--- config.mk ---
export PLATFORM = asap7
export DESIGN_NAME = jtbubl_dwnld_flat
export DESIGN_NICKNAME = d
export VERILOG_FILES = /design/src/rtl/jtbubl_dwnld_pkg.sv /design/src/rtl/jtbubl_dwnld_if.sv /design/src/rtl/jtbubl_dwnld_fifo.sv /design/src/rtl/jtbubl_dwnld.sv /design/src/flat_wrapper.sv
export SDC_FILE = /design/constraint.sdc
export NUM_CORES = 1
export LEC_CHECK = 0
export CORE_MARGIN = 1
export CORE_UTILIZATION = 50
export CORNER = WC
export DETAILED_ROUTE_END_ITERATION = 8
export DONT_BUFFER_PORTS = 1
export PLACE_DENSITY = 0.69
export SETUP_SLACK_MARGIN = 5.0
export SLEW_MARGIN = 10
export SYNTH_ARGS = -nofsm -noshare
export SYNTH_HDL_FRONTEND = slang
export SYNTH_SLANG_ARGS = --single-unit
--- constraint.sdc ---
# times in ps, capacitances in fF
create_clock -name clk -period 930 [get_ports clk]
set_input_delay 46.5 -clock clk [delete_from_list [all_inputs] [get_ports clk]]
set_output_delay 46.5 -clock clk [all_outputs]
set_load 10 [all_outputs]
--- src/rtl/jtbubl_dwnld_pkg.sv ---
// Shared region map, FIFO entry type and GFX address remap for the Bubble Bobble loader.
package jtbubl_dwnld_pkg;

   localparam int unsigned AW         = 25;
   localparam int unsigned WW         = 22;
   localparam int unsigned DW         = 8;
   localparam int unsigned MW         = 2;
   localparam int unsigned FIFO_DEPTH = 2;
   localparam int unsigned PROM_LEN   = 512;

   localparam logic [AW-1:0] SUB_START  = 25'h2_8000;
   localparam logic [AW-1:0] GFX_START  = 25'h4_0000;
   localparam logic [AW-1:0] GFX_LEN    = 25'h8_0000;
   localparam logic [AW-1:0] PROM_START = 25'hC_0000;
   localparam logic [AW-1:0] PROM_END   = PROM_START + AW'(PROM_LEN);

   typedef struct packed {
      logic [WW-1:0] addr;
      logic [DW-1:0] data;
      logic [MW-1:0] mask;
   } prog_entry_t;

   typedef enum logic [1:0] {
      REG_SDRAM,
      REG_PROM,
      REG_DROP
   } region_t;

   typedef enum logic {
      ST_IDLE,
      ST_WAIT
   } state_t;

   // Which destination an incoming byte address belongs to
   function automatic region_t classify(input logic [AW-1:0] a);
      if (a >= PROM_END)        return REG_DROP;
      else if (a >= PROM_START) return REG_PROM;
      else                      return REG_SDRAM;
   endfunction

   // Rotate the GFX offset so the two top bits become the byte-lane/word LSBs
   function automatic logic [18:0] gfx_swizzle(input logic [18:0] r);
      return {r[16:0], r[18:17]};
   endfunction

   // SDRAM word address and active-low lane mask for an SDRAM-class byte
   function automatic prog_entry_t map_sdram(input logic [AW-1:0] a, input logic [DW-1:0] d);
      prog_entry_t e;
      logic [18:0] n;
      e.data = d;
      if (a >= GFX_START && a < GFX_START + GFX_LEN) begin
         n      = gfx_swizzle(19'(a - GFX_START));
         e.addr = WW'(GFX_START >> 1) + WW'(n[18:1]);
         e.mask = n[0] ? 2'b01 : 2'b10;
      end else begin
         e.addr = a[22:1];
         e.mask = a[0] ? 2'b01 : 2'b10;
      end
      return e;
   endfunction

endpackage

--- src/rtl/jtbubl_dwnld_if.sv ---
// ioctl input stream plus SDRAM/PROM programming outputs of the loader.
interface jtbubl_dwnld_if;
   import jtbubl_dwnld_pkg::*;

   logic          downloading;
   logic [AW-1:0] ioctl_addr;
   logic [DW-1:0] ioctl_data;
   logic          ioctl_wr;
   logic [WW-1:0] prog_addr;
   logic [DW-1:0] prog_data;
   logic [MW-1:0] prog_mask;
   logic          prog_we;
   logic          prom_we;
   logic          sdram_ack;
   logic          dwnld_busy;
   logic          dwnld_ovf;

   modport master (
      input  downloading, ioctl_addr, ioctl_data, ioctl_wr, sdram_ack,
      output prog_addr, prog_data, prog_mask, prog_we, prom_we, dwnld_busy, dwnld_ovf
   );

   modport slave (
      output downloading, ioctl_addr, ioctl_data, ioctl_wr, sdram_ack,
      input  prog_addr, prog_data, prog_mask, prog_we, prom_we, dwnld_busy, dwnld_ovf
   );

endinterface

--- src/rtl/jtbubl_dwnld_fifo.sv ---
// Two-entry synchronous FIFO; a push into a full FIFO is dropped unless a pop frees a slot.
module jtbubl_dwnld_fifo
   import jtbubl_dwnld_pkg::*;
(
   input  logic        clk,
   input  logic        rst,
   input  logic        push,
   input  prog_entry_t din,
   input  logic        pop,
   output prog_entry_t head_c,
   output logic        empty_c,
   output logic        full_c,
   output logic        drop_c
);

   prog_entry_t mem [FIFO_DEPTH];
   logic        rd_ptr;
   logic        wr_ptr;
   logic [1:0]  count;
   logic        pop_ok;
   logic        push_ok;

   assign empty_c = (count == 2'd0);
   assign full_c  = (count == 2'(FIFO_DEPTH));
   assign pop_ok  = pop && !empty_c;
   assign push_ok = push && (!full_c || pop_ok);
   assign drop_c  = push && !push_ok;
   assign head_c  = mem[rd_ptr];

   // Entry storage, no reset needed: occupancy gates every read
   always_ff @(posedge clk) begin
      if (push_ok) mem[wr_ptr] <= din;
   end

   // Pointers and occupancy
   always_ff @(posedge clk) begin
      if (rst) begin
         rd_ptr <= 1'b0;
         wr_ptr <= 1'b0;
         count  <= 2'd0;
      end else begin
         if (push_ok) wr_ptr <= ~wr_ptr;
         if (pop_ok)  rd_ptr <= ~rd_ptr;
         case ({push_ok, pop_ok})
            2'b10:   count <= count + 2'd1;
            2'b01:   count <= count - 2'd1;
            default: count <= count;
         endcase
      end
   end

endmodule

--- src/rtl/jtbubl_dwnld.sv ---
// ioctl byte stream to SDRAM write requests and colour PROM write strobes.
module jtbubl_dwnld
   import jtbubl_dwnld_pkg::*;
(
   input  logic           clk,
   input  logic           rst,
   jtbubl_dwnld_if.master bus
);

   region_t     region_c;
   logic        sdram_hit_c;
   logic        prom_hit_c;
   prog_entry_t entry_c;
   prog_entry_t head_c;
   logic        empty_c;
   logic        full_c;
   logic        drop_c;
   logic        issue_c;
   state_t      state;
   logic [WW-1:0] held_addr;
   logic [DW-1:0] held_data;

   assign region_c    = classify(bus.ioctl_addr);
   assign sdram_hit_c = bus.ioctl_wr && (region_c == REG_SDRAM);
   assign prom_hit_c  = bus.ioctl_wr && (region_c == REG_PROM);
   assign entry_c     = map_sdram(bus.ioctl_addr, bus.ioctl_data);

   // A PROM byte owns prog_addr/prog_data for its cycle, so a new request
   // is held back one cycle rather than launched with an overloaded address.
   assign issue_c = (state == ST_IDLE) && !empty_c && !prom_hit_c;

   jtbubl_dwnld_fifo u_fifo (
      .clk     (clk),
      .rst     (rst),
      .push    (sdram_hit_c),
      .din     (entry_c),
      .pop     (issue_c),
      .head_c  (head_c),
      .empty_c (empty_c),
      .full_c  (full_c),
      .drop_c  (drop_c)
   );

   // Request FSM, PROM pulse and the shared prog_addr/prog_data bus
   always_ff @(posedge clk) begin
      if (rst) begin
         state         <= ST_IDLE;
         bus.prog_addr <= '0;
         bus.prog_data <= '0;
         bus.prog_mask <= 2'b11;
         bus.prog_we   <= 1'b0;
         bus.prom_we   <= 1'b0;
         held_addr     <= '0;
         held_data     <= '0;
      end else begin
         bus.prom_we <= prom_hit_c;
         case (state)
            ST_IDLE: begin
               if (issue_c) begin
                  held_addr   <= head_c.addr;
                  held_data   <= head_c.data;
                  bus.prog_we <= 1'b1;
                  state       <= ST_WAIT;
               end
            end
            ST_WAIT: begin
               if (bus.sdram_ack) begin
                  bus.prog_we <= 1'b0;
                  state       <= ST_IDLE;
               end
            end
            default: state <= ST_IDLE;
         endcase
         if (prom_hit_c) begin
            bus.prog_addr <= {14'd0, bus.ioctl_addr[7:0]};
            bus.prog_data <= bus.ioctl_data;
         end else if (issue_c) begin
            bus.prog_addr <= head_c.addr;
            bus.prog_data <= head_c.data;
            bus.prog_mask <= head_c.mask;
         end else begin
            // Restore the latched request after a PROM overload cycle
            bus.prog_addr <= held_addr;
            bus.prog_data <= held_data;
         end
      end
   end

   // Sticky overflow flag
   always_ff @(posedge clk) begin
      if (rst)         bus.dwnld_ovf <= 1'b0;
      else if (drop_c) bus.dwnld_ovf <= 1'b1;
   end

   assign bus.dwnld_busy = bus.downloading | !empty_c | bus.prog_we;

   logic unused_c;
   assign unused_c = full_c;

endmodule
--- src/flat_wrapper.sv ---
// flat-port wrapper written by rule: the top's interface ports become plain ports
module jtbubl_dwnld_flat import jtbubl_dwnld_pkg::*;
  (clk, rst, bus_downloading, bus_ioctl_addr, bus_ioctl_data, bus_ioctl_wr, bus_sdram_ack, bus_prog_addr, bus_prog_data, bus_prog_mask, bus_prog_we, bus_prom_we, bus_dwnld_busy, bus_dwnld_ovf);
  jtbubl_dwnld_if bus_i ();
  input  logic clk;
  input  logic rst;
  input wire logic [$bits(bus_i.downloading)-1:0] bus_downloading;
  input wire logic [$bits(bus_i.ioctl_addr)-1:0] bus_ioctl_addr;
  input wire logic [$bits(bus_i.ioctl_data)-1:0] bus_ioctl_data;
  input wire logic [$bits(bus_i.ioctl_wr)-1:0] bus_ioctl_wr;
  input wire logic [$bits(bus_i.sdram_ack)-1:0] bus_sdram_ack;
  output wire logic [$bits(bus_i.prog_addr)-1:0] bus_prog_addr;
  output wire logic [$bits(bus_i.prog_data)-1:0] bus_prog_data;
  output wire logic [$bits(bus_i.prog_mask)-1:0] bus_prog_mask;
  output wire logic [$bits(bus_i.prog_we)-1:0] bus_prog_we;
  output wire logic [$bits(bus_i.prom_we)-1:0] bus_prom_we;
  output wire logic [$bits(bus_i.dwnld_busy)-1:0] bus_dwnld_busy;
  output wire logic [$bits(bus_i.dwnld_ovf)-1:0] bus_dwnld_ovf;
  assign bus_i.downloading = bus_downloading;
  assign bus_i.ioctl_addr = bus_ioctl_addr;
  assign bus_i.ioctl_data = bus_ioctl_data;
  assign bus_i.ioctl_wr = bus_ioctl_wr;
  assign bus_i.sdram_ack = bus_sdram_ack;
  assign bus_prog_addr = bus_i.prog_addr;
  assign bus_prog_data = bus_i.prog_data;
  assign bus_prog_mask = bus_i.prog_mask;
  assign bus_prog_we = bus_i.prog_we;
  assign bus_prom_we = bus_i.prom_we;
  assign bus_dwnld_busy = bus_i.dwnld_busy;
  assign bus_dwnld_ovf = bus_i.dwnld_ovf;
  jtbubl_dwnld u_core (.clk(clk), .rst(rst), .bus(bus_i));
endmodule
Word-level counts from Yosys, hierarchy flattened
Memory sizes are Yosys's and may differ from the RTL's. A register that Yosys moved wholly into a read port is not among the register bits. Cells that the tools add are included.

Register bits: 70. Input port bits: 38. Output and inout bits: 36. Memories: 1. Memory bits (writable): 64.

Memories: u_core.u_fifo.mem (words 2, bits a word 32, read ports 1, clocked after Yosys merged registers in 1, wr ports 1, RTL line jtbubl_dwnld_fifo.sv:16) `prog_entry_t mem [FIFO_DEPTH];`.

$lt $le $gt $ge: 4. Add/subtract/negate cells: 4. Equality and inequality tests: 6. Bitwise logic cells: 6. Reductions and logical operators: 19. Multiplexer cells: 21.

Operator list (number): >= comparator 25 x 20 -> 1 bit, second input constant (2); two-way mux 22 bit (2); >= comparator 25 x 19 -> 1 bit, second input constant (1); < comparator 25 x 20 -> 1 bit, second input constant (1); two-way mux 8 bit (3); adder 18 x 18 -> 19 bit, first input constant (1); subtractor 19 bit, second input constant (1); two-way mux 1 bit (9); logical AND 1 bit (8); two-way mux 2 bit (4); == test 2 x 1 -> 1 bit, second input constant (2); == test 2 bit, second input constant (2); zero test 1 bit (4); zero test 2 bit (2); != test 2 bit, second input constant (2); NOT 1 bit (4); one-hot mux 1 bit (2 select lines) (2); one-hot mux 2 bit (2 select lines) (1); AND reduction 2 bit (2); adder 2 x 1 -> 2 bit, second input constant (1); bitwise OR 1 bit (2); nonzero test 2 bit (1); OR reduction 2 bit (1); subtractor 2 x 1 -> 2 bit, second input constant (1); logical OR 1 bit (1).

Longest topological paths before layout
Gate-level depths: netlist of run 1.

Depth in word-level cells: 12. Depth in mapped cells: 8. Depth with buffers taken out: 5.

Cells and area by module
From an unflattened synthesis of run 1, not the netlist that was laid out.

Cell total of the unflattened synthesis: 790. Area total of the unflattened synthesis: 98.605 um^2.

Modules (own cells, without submodules): jtbubl_dwnld (cells an instance 444, area each 53.538 um^2, times used 1); jtbubl_dwnld_fifo (cells an instance 346, area each 45.067 um^2, times used 1).

Worst setup path after synthesis of run 1
No wires, ideal clock.

Path type: flip-flop to flip-flop. Start point: reg u_core.u_fifo.count[0]. End point: mem u_core.u_fifo.mem[0][28] in the netlist's numbering. Data required time: 901.6 ps. Library setup time: 28.4 ps. Path slack: 492.1 ps. Buffers on the path: 3. Arrival time: 409.5 ps. Stages on the path, launching flop included: 9. Clock period less this slack: 437.9 ps. Path through: DFFHQNx1 > BUFx2 > NAND2x1 > NAND2x1 > AO211x2 > BUFx3 > BUFx3 > NAND2x1 > OA21x2.

Longest elaborated chain between the ends: 9.

RTL lines: start, declared (RTL line jtbubl_dwnld_fifo.sv:19) `logic [1:0] count;`; start signal, assigned (RTL line jtbubl_dwnld_fifo.sv:45) `2'b10: count <= count + 2'd1;`; start signal, assigned (RTL line jtbubl_dwnld_fifo.sv:46) `2'b01: count <= count - 2'd1;`; start signal, assigned (RTL line jtbubl_dwnld_fifo.sv:47) `default: count <= count;`; zero test 2 bit (RTL line jtbubl_dwnld_fifo.sv:23) `assign empty_c = (count == 2'd0);`; zero test 1 bit (RTL line jtbubl_dwnld_fifo.sv:25, jtbubl_dwnld.sv:30); logical AND 1 bit (2 in series) (RTL line jtbubl_dwnld.sv:30) `assign issue_c = (state == ST_IDLE) && !empty_c && !prom_hit_c;`; logical AND 1 bit (RTL line jtbubl_dwnld_fifo.sv:25) `assign pop_ok = pop && !empty_c;`; logical OR 1 bit (*) (RTL line jtbubl_dwnld_fifo.sv:26) `assign push_ok = push && (!full_c || pop_ok);`; logical AND 1 bit (*) (RTL line jtbubl_dwnld_fifo.sv:26); two-way mux 1 bit (*) (RTL line jtbubl_dwnld_fifo.sv:32) `if (push_ok) mem[wr_ptr] <= din;`; two-way mux 1 bit (not written as such) (*) (RTL line jtbubl_dwnld_fifo.sv:32); end, declared (RTL line jtbubl_dwnld_fifo.sv:16).

Every way passes the cells marked *; elsewhere a longest branch is shown, timed or not.

Worst setup path in the final report of run 1
Start point: reg u_core.u_fifo.count[0]. End point: mem u_core.u_fifo.mem[0][10] in the netlist's numbering.

The elaborated chain is that of the path after synthesis.

==> results of run 1 <==
==> path summary, 6_finish.rpt <==
path                                            endpoint  cells past startpoint                     from
worst max-delay path            u_core.u_fifo.mem[0][10]                      5   u_core.u_fifo.count[0]
worst min-delay path             u_core.bus.prog_addr[1]                      3        bus_ioctl_addr[1]
worst max register to register  u_core.u_fifo.mem[0][10]                      5   u_core.u_fifo.count[0]
worst min register to register   u_core.u_fifo.mem[0][0]                      1  u_core.u_fifo.mem[0][0]
==> synth_stat cells, types with 3 or more instances <==
master | n | area share (%)
OR4x1 | 3 | 0.34
BUFx2 | 38 | 3.1
AO21x1 | 104 | 10
NAND2x1 | 68 | 6.7
OR3x1 | 7 | 0.69
AND2x2 | 59 | 5.8
NOR3x1 | 3 | 0.54
OA211x2 | 20 | 2.6
AND3x1 | 16 | 1.6
OR5x1 | 3 | 0.39
INVx1 | 46 | 2.3
OA21x2 | 87 | 10
AOI21x1 | 6 | 0.79
DFFHQNx1 | 135 | 44
NOR2x1 | 64 | 6.3
BUFx3 | 23 | 2.3
==> power breakdown <==
group,total [mW],switching (mW),internal (mW),leakage (nW)
clock network,0.158,0.0540,0.104,127
logic,0.123,0.0681,0.0539,805
registers,0.181,0.00936,0.171,399
==> worst min-delay path, stage by stage <==
cell,delay [ps]
BUFx2,28
OA211x2,48
BUFx2,30
==> per-stage QoR <==
stage	area, um^2	power (mW)	hold WS [ps]	instances
floorplan	88.9	0.297	59.2	695
global placement	87.0	0.298	48.9	735
detailed placement	87.0	0.299	50.4	735
CTS	99.7	0.462	0.445	854
global route	101	0.473	1.70	866
finish	101	0.461	10.3	866
==> routing by layer <==
layer  global-route usage, %  share of wire [%]
M2                      21.4                 42
M3                      17.7                 47
M4                      2.57                7.9
M5                      2.88                3.1
M6                         0                  0
M7                         0                  0
==> cells by family after synthesis <==
kind of cell / count (synthesis) / share of synthesized area, %
AND/OR/NAND/NOR: 227 / 22.9
flip-flops: 135 / 44.3
buffers and inverters: 110 / 8.10
XOR/XNOR: 2 / 0.361
AO/OA/AOI/OAI: 221 / 24.4
==> timing repair <==
item / CTS / global route
setup buffers: 0 / 0
hold endpoints to repair: 111 / 15
hold buffers: 87 / 12
==> flip-flops by register name, summed over array words and instances (netlist names), named ones only <==
register              cells
u_core.u_fifo.wr_ptr      1
u_core.u_fifo.mem        64
u_core.bus.prom_we        1
u_core.held_addr         22
u_core.u_fifo.rd_ptr      1
u_core.bus.dwnld_ovf      1
u_core.held_data          8
u_core.bus.prog_addr     22
u_core.bus.prog_mask      2
u_core.bus.prog_we        1
u_core.state              1
u_core.u_fifo.count       2
u_core.bus.prog_data      8
==> area by class of cell <==
cell class	count	share of cell area, %
timing repair buffer	105	7.69
clock inverter	6	0.464
multi-input combinational	450	42.1
clock buffer	26	5.70
inverter	46	2.02
sequential	135	39.2
tap	98	2.84
==> flow_metrics.tcl, run 1 <==
set metrics [dict create \
    fin_crit_ps 637 \
    layout_common_cells "DFFHQNx1, AO21x1, BUFx2" \
    end_kind "register" \
    seqCellArea_um2 39.4 \
    post_drt_wl_per_cell_um 1.97 \
    port_buffers 0 \
    worstMarginPinSlew_ps 250 \
    setup_tns_ps 0 \
    insertion_delay_ps 122 \
    grt_use_total_pct 9.11 \
    routed_wl_um 1700 \
    avgSynthCellArea_um2 0.128 \
    max-vdd-ir-drop_mv 1.44 \
    p_leak_nw 1330 \
    die_h_um 15.3 \
    cts_sinks 135 \
    avgViaCountPerCell 6.95 \
    layout_commonest_cell "DFFHQNx1" \
    crit_family "simple AND/OR/NAND/NOR gates" \
    cts.htree.levels 4 \
    syn-num-nets 733 \
    ys_warn_count 1 \
    yosysUniqueCellTypes 26 \
    ctsLongestPathBuffers 2 \
    rsz0062_at_grt "no" \
    ys_seq_elements 135 \
    syn_area_um2 88.9 \
    wl_m2_um 714 \
    drive_gt1_share_pct 40.6 \
    gp_congestion 0.540 \
    syn-instance-count 695 \
    crit_arrival_ps 748 \
    cp_common_cell "NAND2x1" \
    ys.flop_type "DFFHQNx1" \
    multi_input_area_um2 42.4 \
    setup_slack_ps 293 \
    dr_wl_m3_um 800 \
    n_antenna_cell 0 \
    synthToLayoutAreaGrowth_pct 13.1 \
    slowest_delay_ps 181 \
    placementRows 49 \
    first_global_vias 5698 \
    critical_path_class "reg2reg" \
    async_flop_share_pct 0 \
    ys_seq_area_share_pct 44.3 \
    outcome "complete, no violations" \
    post-route-period-util_pct 68.5 \
    startpoint_type "register" \
    hold_violations 0 \
    drt_iter0_drc 81 \
    grt_overflow 0 \
    route.m4.wl_um 134 \
    drc 0 \
    nNetsFinal 793 \
    cp_slowest_cell "AO211x2" \
    preCtsSetupSlack_ps 304 \
    cts_buffers 17 \
    relSlewSlack_pct 21.8 \
    fmax_mhz 1570 \
    path_buf_inv 0 \
    n_fill_cell 901 \
    fin_util_pct 57.2 \
    final_antenna_net_count 0 \
    die_area_um2 235 \
    hp-class "in2reg" \
    fin_skew_ps 7.89 \
    grt_first_pass_wirelength_um 2720 \
    tritoncts "built" \
    vias 6020 \
    dp_hpwl_um 1100 \
    drv_slew 0 \
    crit_chain "NAND2x1 > NAND2x1 > AO211x2 > AND2x2 > AOI21x1" \
    cts_root_buf "BUFx4" \
    coreArea_um2 176 \
    drv_cap 0 \
    die_w_um 15.3 \
    grt_max_degree 39 \
    powerDensity_nw_per_um2 4590 \
    reg2reg_slack_ps 293 \
    initial_utilization_pct 50.6 \
    top_level_ports 74 \
    path_clk_slew_ps 22 \
    finalSetupViolCount 0 \
    crit_fanout 27 \
    cp.required_ps 1041 \
    drtPass1Iterations 3 \
]
(Power assumes the default switching activity.)
==> inputs of run 2 (changes only) <==
--- a/config.mk
+++ b/config.mk
@@ -10,7 +10,7 @@
 export CORNER = WC
 export DETAILED_ROUTE_END_ITERATION = 8
 export DONT_BUFFER_PORTS = 1
-export PLACE_DENSITY = 0.69
+export PLACE_DENSITY = 0.71
 export SETUP_SLACK_MARGIN = 5.0
 export SLEW_MARGIN = 10
 export SYNTH_ARGS = -nofsm -noshare
==> constraint.sdc (replaced) <==
# times in ps, capacitances in fF
create_clock -name clk -period 560 [get_ports clk]
set_input_delay 28 -clock clk [delete_from_list [all_inputs] [get_ports clk]]
set_output_delay 28 -clock clk [all_outputs]
set_load 10 [all_outputs]
==> run 2 against run 1 <==
Against the previous run: sequential share of layout area is 0.27 points lower; non-clock buffer count up 26; clock-buffer cell count grew 3; wire length rose by 2.8%; largest cell class unchanged; sequential power is 66% higher; combinational power is 69% higher; cell area rose by 0.70%; via count rose by 0.63%; worst hold slack worse by 7.6 ps; die area did not move; register-to-register slack got worse by 240 ps; clock power is 33% higher.
==> flow_metrics.tcl, run 2 (synthesized netlist as in run 1, its figures left out) <==
set metrics [dict create \
    hold_violations 0 \
    placementRows 49 \
    largestRegisters "u_core.u_fifo.mem: 64 flops, u_core.bus.prog_addr: 22 flops, u_core.held_addr: 22 flops" \
    gp_congestion 0.538 \
    layout_common_cells "DFFHQNx1, BUFx2, AO21x1" \
    drtPass1Iterations 4 \
    die_area_um2 235 \
    rsz0062_at_grt "no" \
    insertion_delay_ps 122 \
    n_antenna_cell 0 \
    slowest_delay_ps 117 \
    drive_gt1_share_pct 42.4 \
    critical_path_class "reg2out" \
    powerDensity_nw_per_um2 7110 \
    grt_max_degree 40 \
    cts_root_buf "BUFx4" \
    avgViaCountPerCell 6.81 \
    top_level_ports 74 \
    drc 0 \
    relSlewSlack_pct 22.5 \
    nNetsFinal 819 \
    cts.htree.levels 4 \
    r2r_cells 6 \
    worstMarginPinSlew_ps 248 \
    final_antenna_net_count 0 \
    cts_buffers 17 \
    startpoint_type "register" \
    reg2reg_slack_ps 56 \
    finalInstanceArea_um2 101 \
    wl_m2_um 710 \
    grt_first_pass_wirelength_um 2850 \
    route.m4.wl_um 162 \
    coreArea_um2 176 \
    first_global_vias 5874 \
    crit_fanout 17 \
    routed_wl_um 1750 \
    port_buffers 0 \
    synthToLayoutAreaGrowth_pct 13.8 \
    startpoint "u_core.u_fifo.count[0]" \
    dr_wl_m3_um 824 \
    cp_slowest_cell "DFFHQNx1" \
    ctsLongestPathBuffers 2 \
    hp-start "rst" \
    layout_commonest_cell "DFFHQNx1" \
    drv_slew 0 \
    n_fill_cell 886 \
    grt_use_total_pct 9.58 \
    largest_reg_flops 64 \
    placed_area_um2 87.9 \
    hold_path_depth 3 \
    crit_chain "NAND2x1 > BUFx2 > OR3x1" \
    min_to "u_core.held_data[5]" \
    final-instance-count-excl-fill 890 \
    cp.required_ps 532 \
    regMostFlops "u_core.u_fifo.mem" \
    fin_crit_ps 508 \
    grt_overflow 0 \
    tritoncts "built" \
    hp-class "in2reg" \
    path_clk_slew_ps 21 \
    p_leak_nw 1340 \
    fmax_mhz 1970 \
    cts_sinks 135 \
    post-route-period-util_pct 90.7 \
    preCtsSetupSlack_ps 71.6 \
    initial_utilization_pct 50.6 \
    drv_cap 0 \
    crit_arrival_ps 480 \
    total_power_uw 720 \
    fin_skew_ps 7.01 \
    dp_hpwl_um 1120 \
    drt_iter0_drc 97 \
    max-vdd-ir-drop_mv 2.16 \
    post_drt_wl_per_cell_um 1.97 \
    setup_tns_ps 0 \
    finalSetupViolCount 0 \
    place_inst 745 \
    worstReg2RegEnd "u_core.bus.prog_addr[0]" \
    vias 6058 \
    die_h_um 15.3 \
    die_w_um 15.3 \
    setup_slack_ps 52.0 \
    end_kind "output pin" \
    outcome "complete, no violations" \
]
==> run 2: cell type report <==
| class | count | area [um^2] | share of cell area, % |
|---|---|---|---|
| Sequential cell | 135 | 39.4 | 38.9 |
| Multi-Input combinational cell | 450 | 42.4 | 41.8 |
| Inverter | 46 | 2.03 | 2.00 |
| Clock inverter | 1 | 0.0729 | 0.0720 |
| Clock buffer | 29 | 4.72 | 4.67 |
| Timing Repair Buffer | 131 | 9.83 | 9.71 |
| Tap cell | 98 | 2.86 | 2.82 |
==> run 2: what timing repair did <==
action	CTS	global route
setup buffers	0	0
hold buffers	110	5
endpoints found under the hold margin	114	9
==> run 2: metal layers <==
layer / vias to the layer above / track usage (%) / part of all wire, %
M4: 59 / 3.25 / 9.3
M7: - / 0 / 0
M5: 0 / 2.62 / 2.9
M3: 320 / 18.6 / 47
M1: 2443 / - / -
M2: 3236 / 22.3 / 41
M6: 0 / 0 / 0
==> run 2: critical path: cells and delay by family (launching register included) <==
family	cells	cell delay (ps)
buffers and inverters	1	81
AND/OR/NAND/NOR	2	157
flip-flops	1	117
==> run 2: worst max-delay path by stage <==
stage	to	slack (ps)	cells after the start
2_1_floorplan	u_core.u_fifo.mem[0][28]	122	8
6_report	bus_dwnld_busy	52	3
3_5_place_dp	u_core.u_fifo.mem[1][1]	72	5
4_1_cts	bus_dwnld_busy	49	3
5_1_grt	bus_dwnld_busy	30	3
3_3_place_gp	u_core.u_fifo.mem[1][1]	77	5
==> run 2: stage by stage <==
step           hold WS, ps  util (%)
2_1_floorplan         40.7         -
3_3_place_gp          28.2      50.0
3_5_place_dp          30.0      50.0
4_1_cts              0.264      57.4
5_1_grt              0.300      57.6
6_report              2.63      57.6
==> run 2: where the power goes <==
part / total (mW) / internal, mW / switching, mW / leakage [nW]
registers: 0.301 / 0.284 / 0.0173 / 399
clock network: 0.210 / 0.130 / 0.0806 / 93.2
logic: 0.208 / 0.0940 / 0.113 / 846
==> inputs of run 3 (changes only) <==
--- a/config.mk
+++ b/config.mk
@@ -5,6 +5,8 @@
 export SDC_FILE = /design/constraint.sdc
 export NUM_CORES = 1
 export LEC_CHECK = 0
+export CAP_MARGIN = 10
+export CORE_ASPECT_RATIO = 1.75
 export CORE_MARGIN = 1
 export CORE_UTILIZATION = 50
 export CORNER = WC
==> run 3 against run 2 <==
Against the previous run: critical path depth rose by 4; non-clock buffer count fell by 1; maximum frequency fell by 5.2%; largest cell class unchanged; highest routed layer unchanged.
==> flow_metrics.tcl, run 3 (synthesized netlist as in run 1, its figures left out) <==
set metrics [dict create \
    drtPass1Iterations 4 \
    critical_path_class "reg2reg" \
    cts_root_buf "BUFx4" \
    insertion_delay_ps 125 \
    die_w_um 12.1 \
    finalSetupViolCount 0 \
    crit_arrival_ps 638 \
    port_buffers 0 \
    relSlewSlack_pct 20.4 \
    fmax_mhz 1870 \
    hold_violations 0 \
    cts_sinks 135 \
    post_drt_wl_per_cell_um 2.00 \
    die_area_um2 237 \
    crit_fanout 27 \
    layout_commonest_cell "DFFHQNx1" \
    nNetsFinal 818 \
    setup_tns_ps 0 \
    die_h_um 19.6 \
    whs_ps 3.59 \
    cp.required_ps 662 \
    grt_max_degree 39 \
    grt_use_total_pct 9.66 \
    synthToLayoutAreaGrowth_pct 17.2 \
    dp_hpwl_um 1190 \
    path_clk_slew_ps 22 \
    startpoint_type "register" \
    n_antenna_cell 0 \
    initial_utilization_pct 50.4 \
    cts_buffers 17 \
    placementRows 65 \
    drt_iter0_drc 113 \
    regMostFlops "u_core.u_fifo.mem" \
    hp-class "in2reg" \
    largest_reg_flops 64 \
    top_level_ports 74 \
    cts.htree.levels 4 \
    drive_gt1_share_pct 42.5 \
    worstMarginPinSlew_ps 255 \
    vias 6160 \
    coreArea_um2 176 \
    drv_cap 0 \
    powerDensity_nw_per_um2 7520 \
    outcome "complete, no violations" \
    first_global_vias 6126 \
    fin_skew_ps 9.38 \
    grt_overflow 0 \
    drc 0 \
    final_antenna_net_count 0 \
    ctsLongestPathBuffers 2 \
    gp_congestion 0.539 \
    layout_common_cells "DFFHQNx1, BUFx2, AO21x1" \
    max-vdd-ir-drop_mv 3.22 \
    largestRegisters "u_core.u_fifo.mem: 64 flops, u_core.bus.prog_addr: 22 flops, u_core.held_addr: 22 flops" \
    rsz0062_at_grt "no" \
    tritoncts "built" \
    fin_crit_ps 536 \
    grt_first_pass_wirelength_um 2940 \
    avgViaCountPerCell 6.67 \
    p_leak_nw 1380 \
    drv_slew 0 \
    end_kind "register" \
    routed_wl_um 1850 \
    post-route-period-util_pct 95.7 \
]
## run 3: cell types whose count changed in the layout (fill, tap and decap cells not counted), sizes merged
cell / before / now
BUF: 160 / 155
CKINVDC: 0 / 2
INV: 47 / 51
## run 3: worst max-delay path, cell delays in order, from the launching register on
cell      delay [ps]
DFFHQNx1         117
NAND2x1           43
BUFx2             77
NAND2x1           40
AO211x2          122
NAND2x1           43
OA21x2            39
BUFx2             24
## run 3: repair_timing
action / CTS / global route
setup buffers: 0 / 0
hold buffers: 117 / 0
hold endpoints to repair: 115 / 0
setup endpoints to repair: 0 / 0
## run 3: path summary, 6_finish.rpt
kind	depth (start not counted)	slack (ps)	end	from
setup / recovery	7	24	u_core.u_fifo.mem[0][21]	u_core.u_fifo.count[0]
hold / removal	4	4	u_core.u_fifo.mem[0][19]	bus_ioctl_addr[10]
setup reg to reg	7	24	u_core.u_fifo.mem[0][21]	u_core.u_fifo.count[0]
hold reg to reg	1	80	u_core.u_fifo.mem[0][31]	u_core.u_fifo.mem[0][31]
## run 3: final cells by class
| type | count | area [um^2] |
|---|---|---|
| inverters | 46 | 2.03 |
| repair buffers | 130 | 9.81 |
| clock inverters | 7 | 1.12 |
| well taps | 130 | 3.79 |
| fillers | 902 | 72.1 |
| flip-flops and latches | 135 | 39.4 |
| multi-input cells | 450 | 42.4 |
| clock buffers | 25 | 5.72 |
## run 3: through the flow
stage | util (%) | instance area (um^2) | instances | total power [mW] | worst slack (ps)
floorplan | - | 88.9 | 695 | 0.492 | 122
global placement | 50.3 | 88.7 | 774 | 0.497 | 63.1
detailed placement | 50.3 | 88.7 | 774 | 0.499 | 50.6
CTS | 59.1 | 104 | 923 | 0.784 | 29.2
global route | 59.1 | 104 | 923 | 0.801 | 5.74
finish | 59.1 | 104 | 923 | 0.783 | 23.8
## run 3: layer usage
layer,GRT usage [%],vias up,wire (um)
M2,18.1,3334,623
M6,0,0,0
M7,0,-,0
M5,3.21,0,67
M1,-,2443,-
M4,2.37,69,124
M3,22.7,314,1030
## run 3: power breakdown
part,switching (mW),internal (mW)
Sequential,0.0168,0.283
Combinational,0.115,0.0938
Clock,0.0963,0.176
Total,0.228,0.553
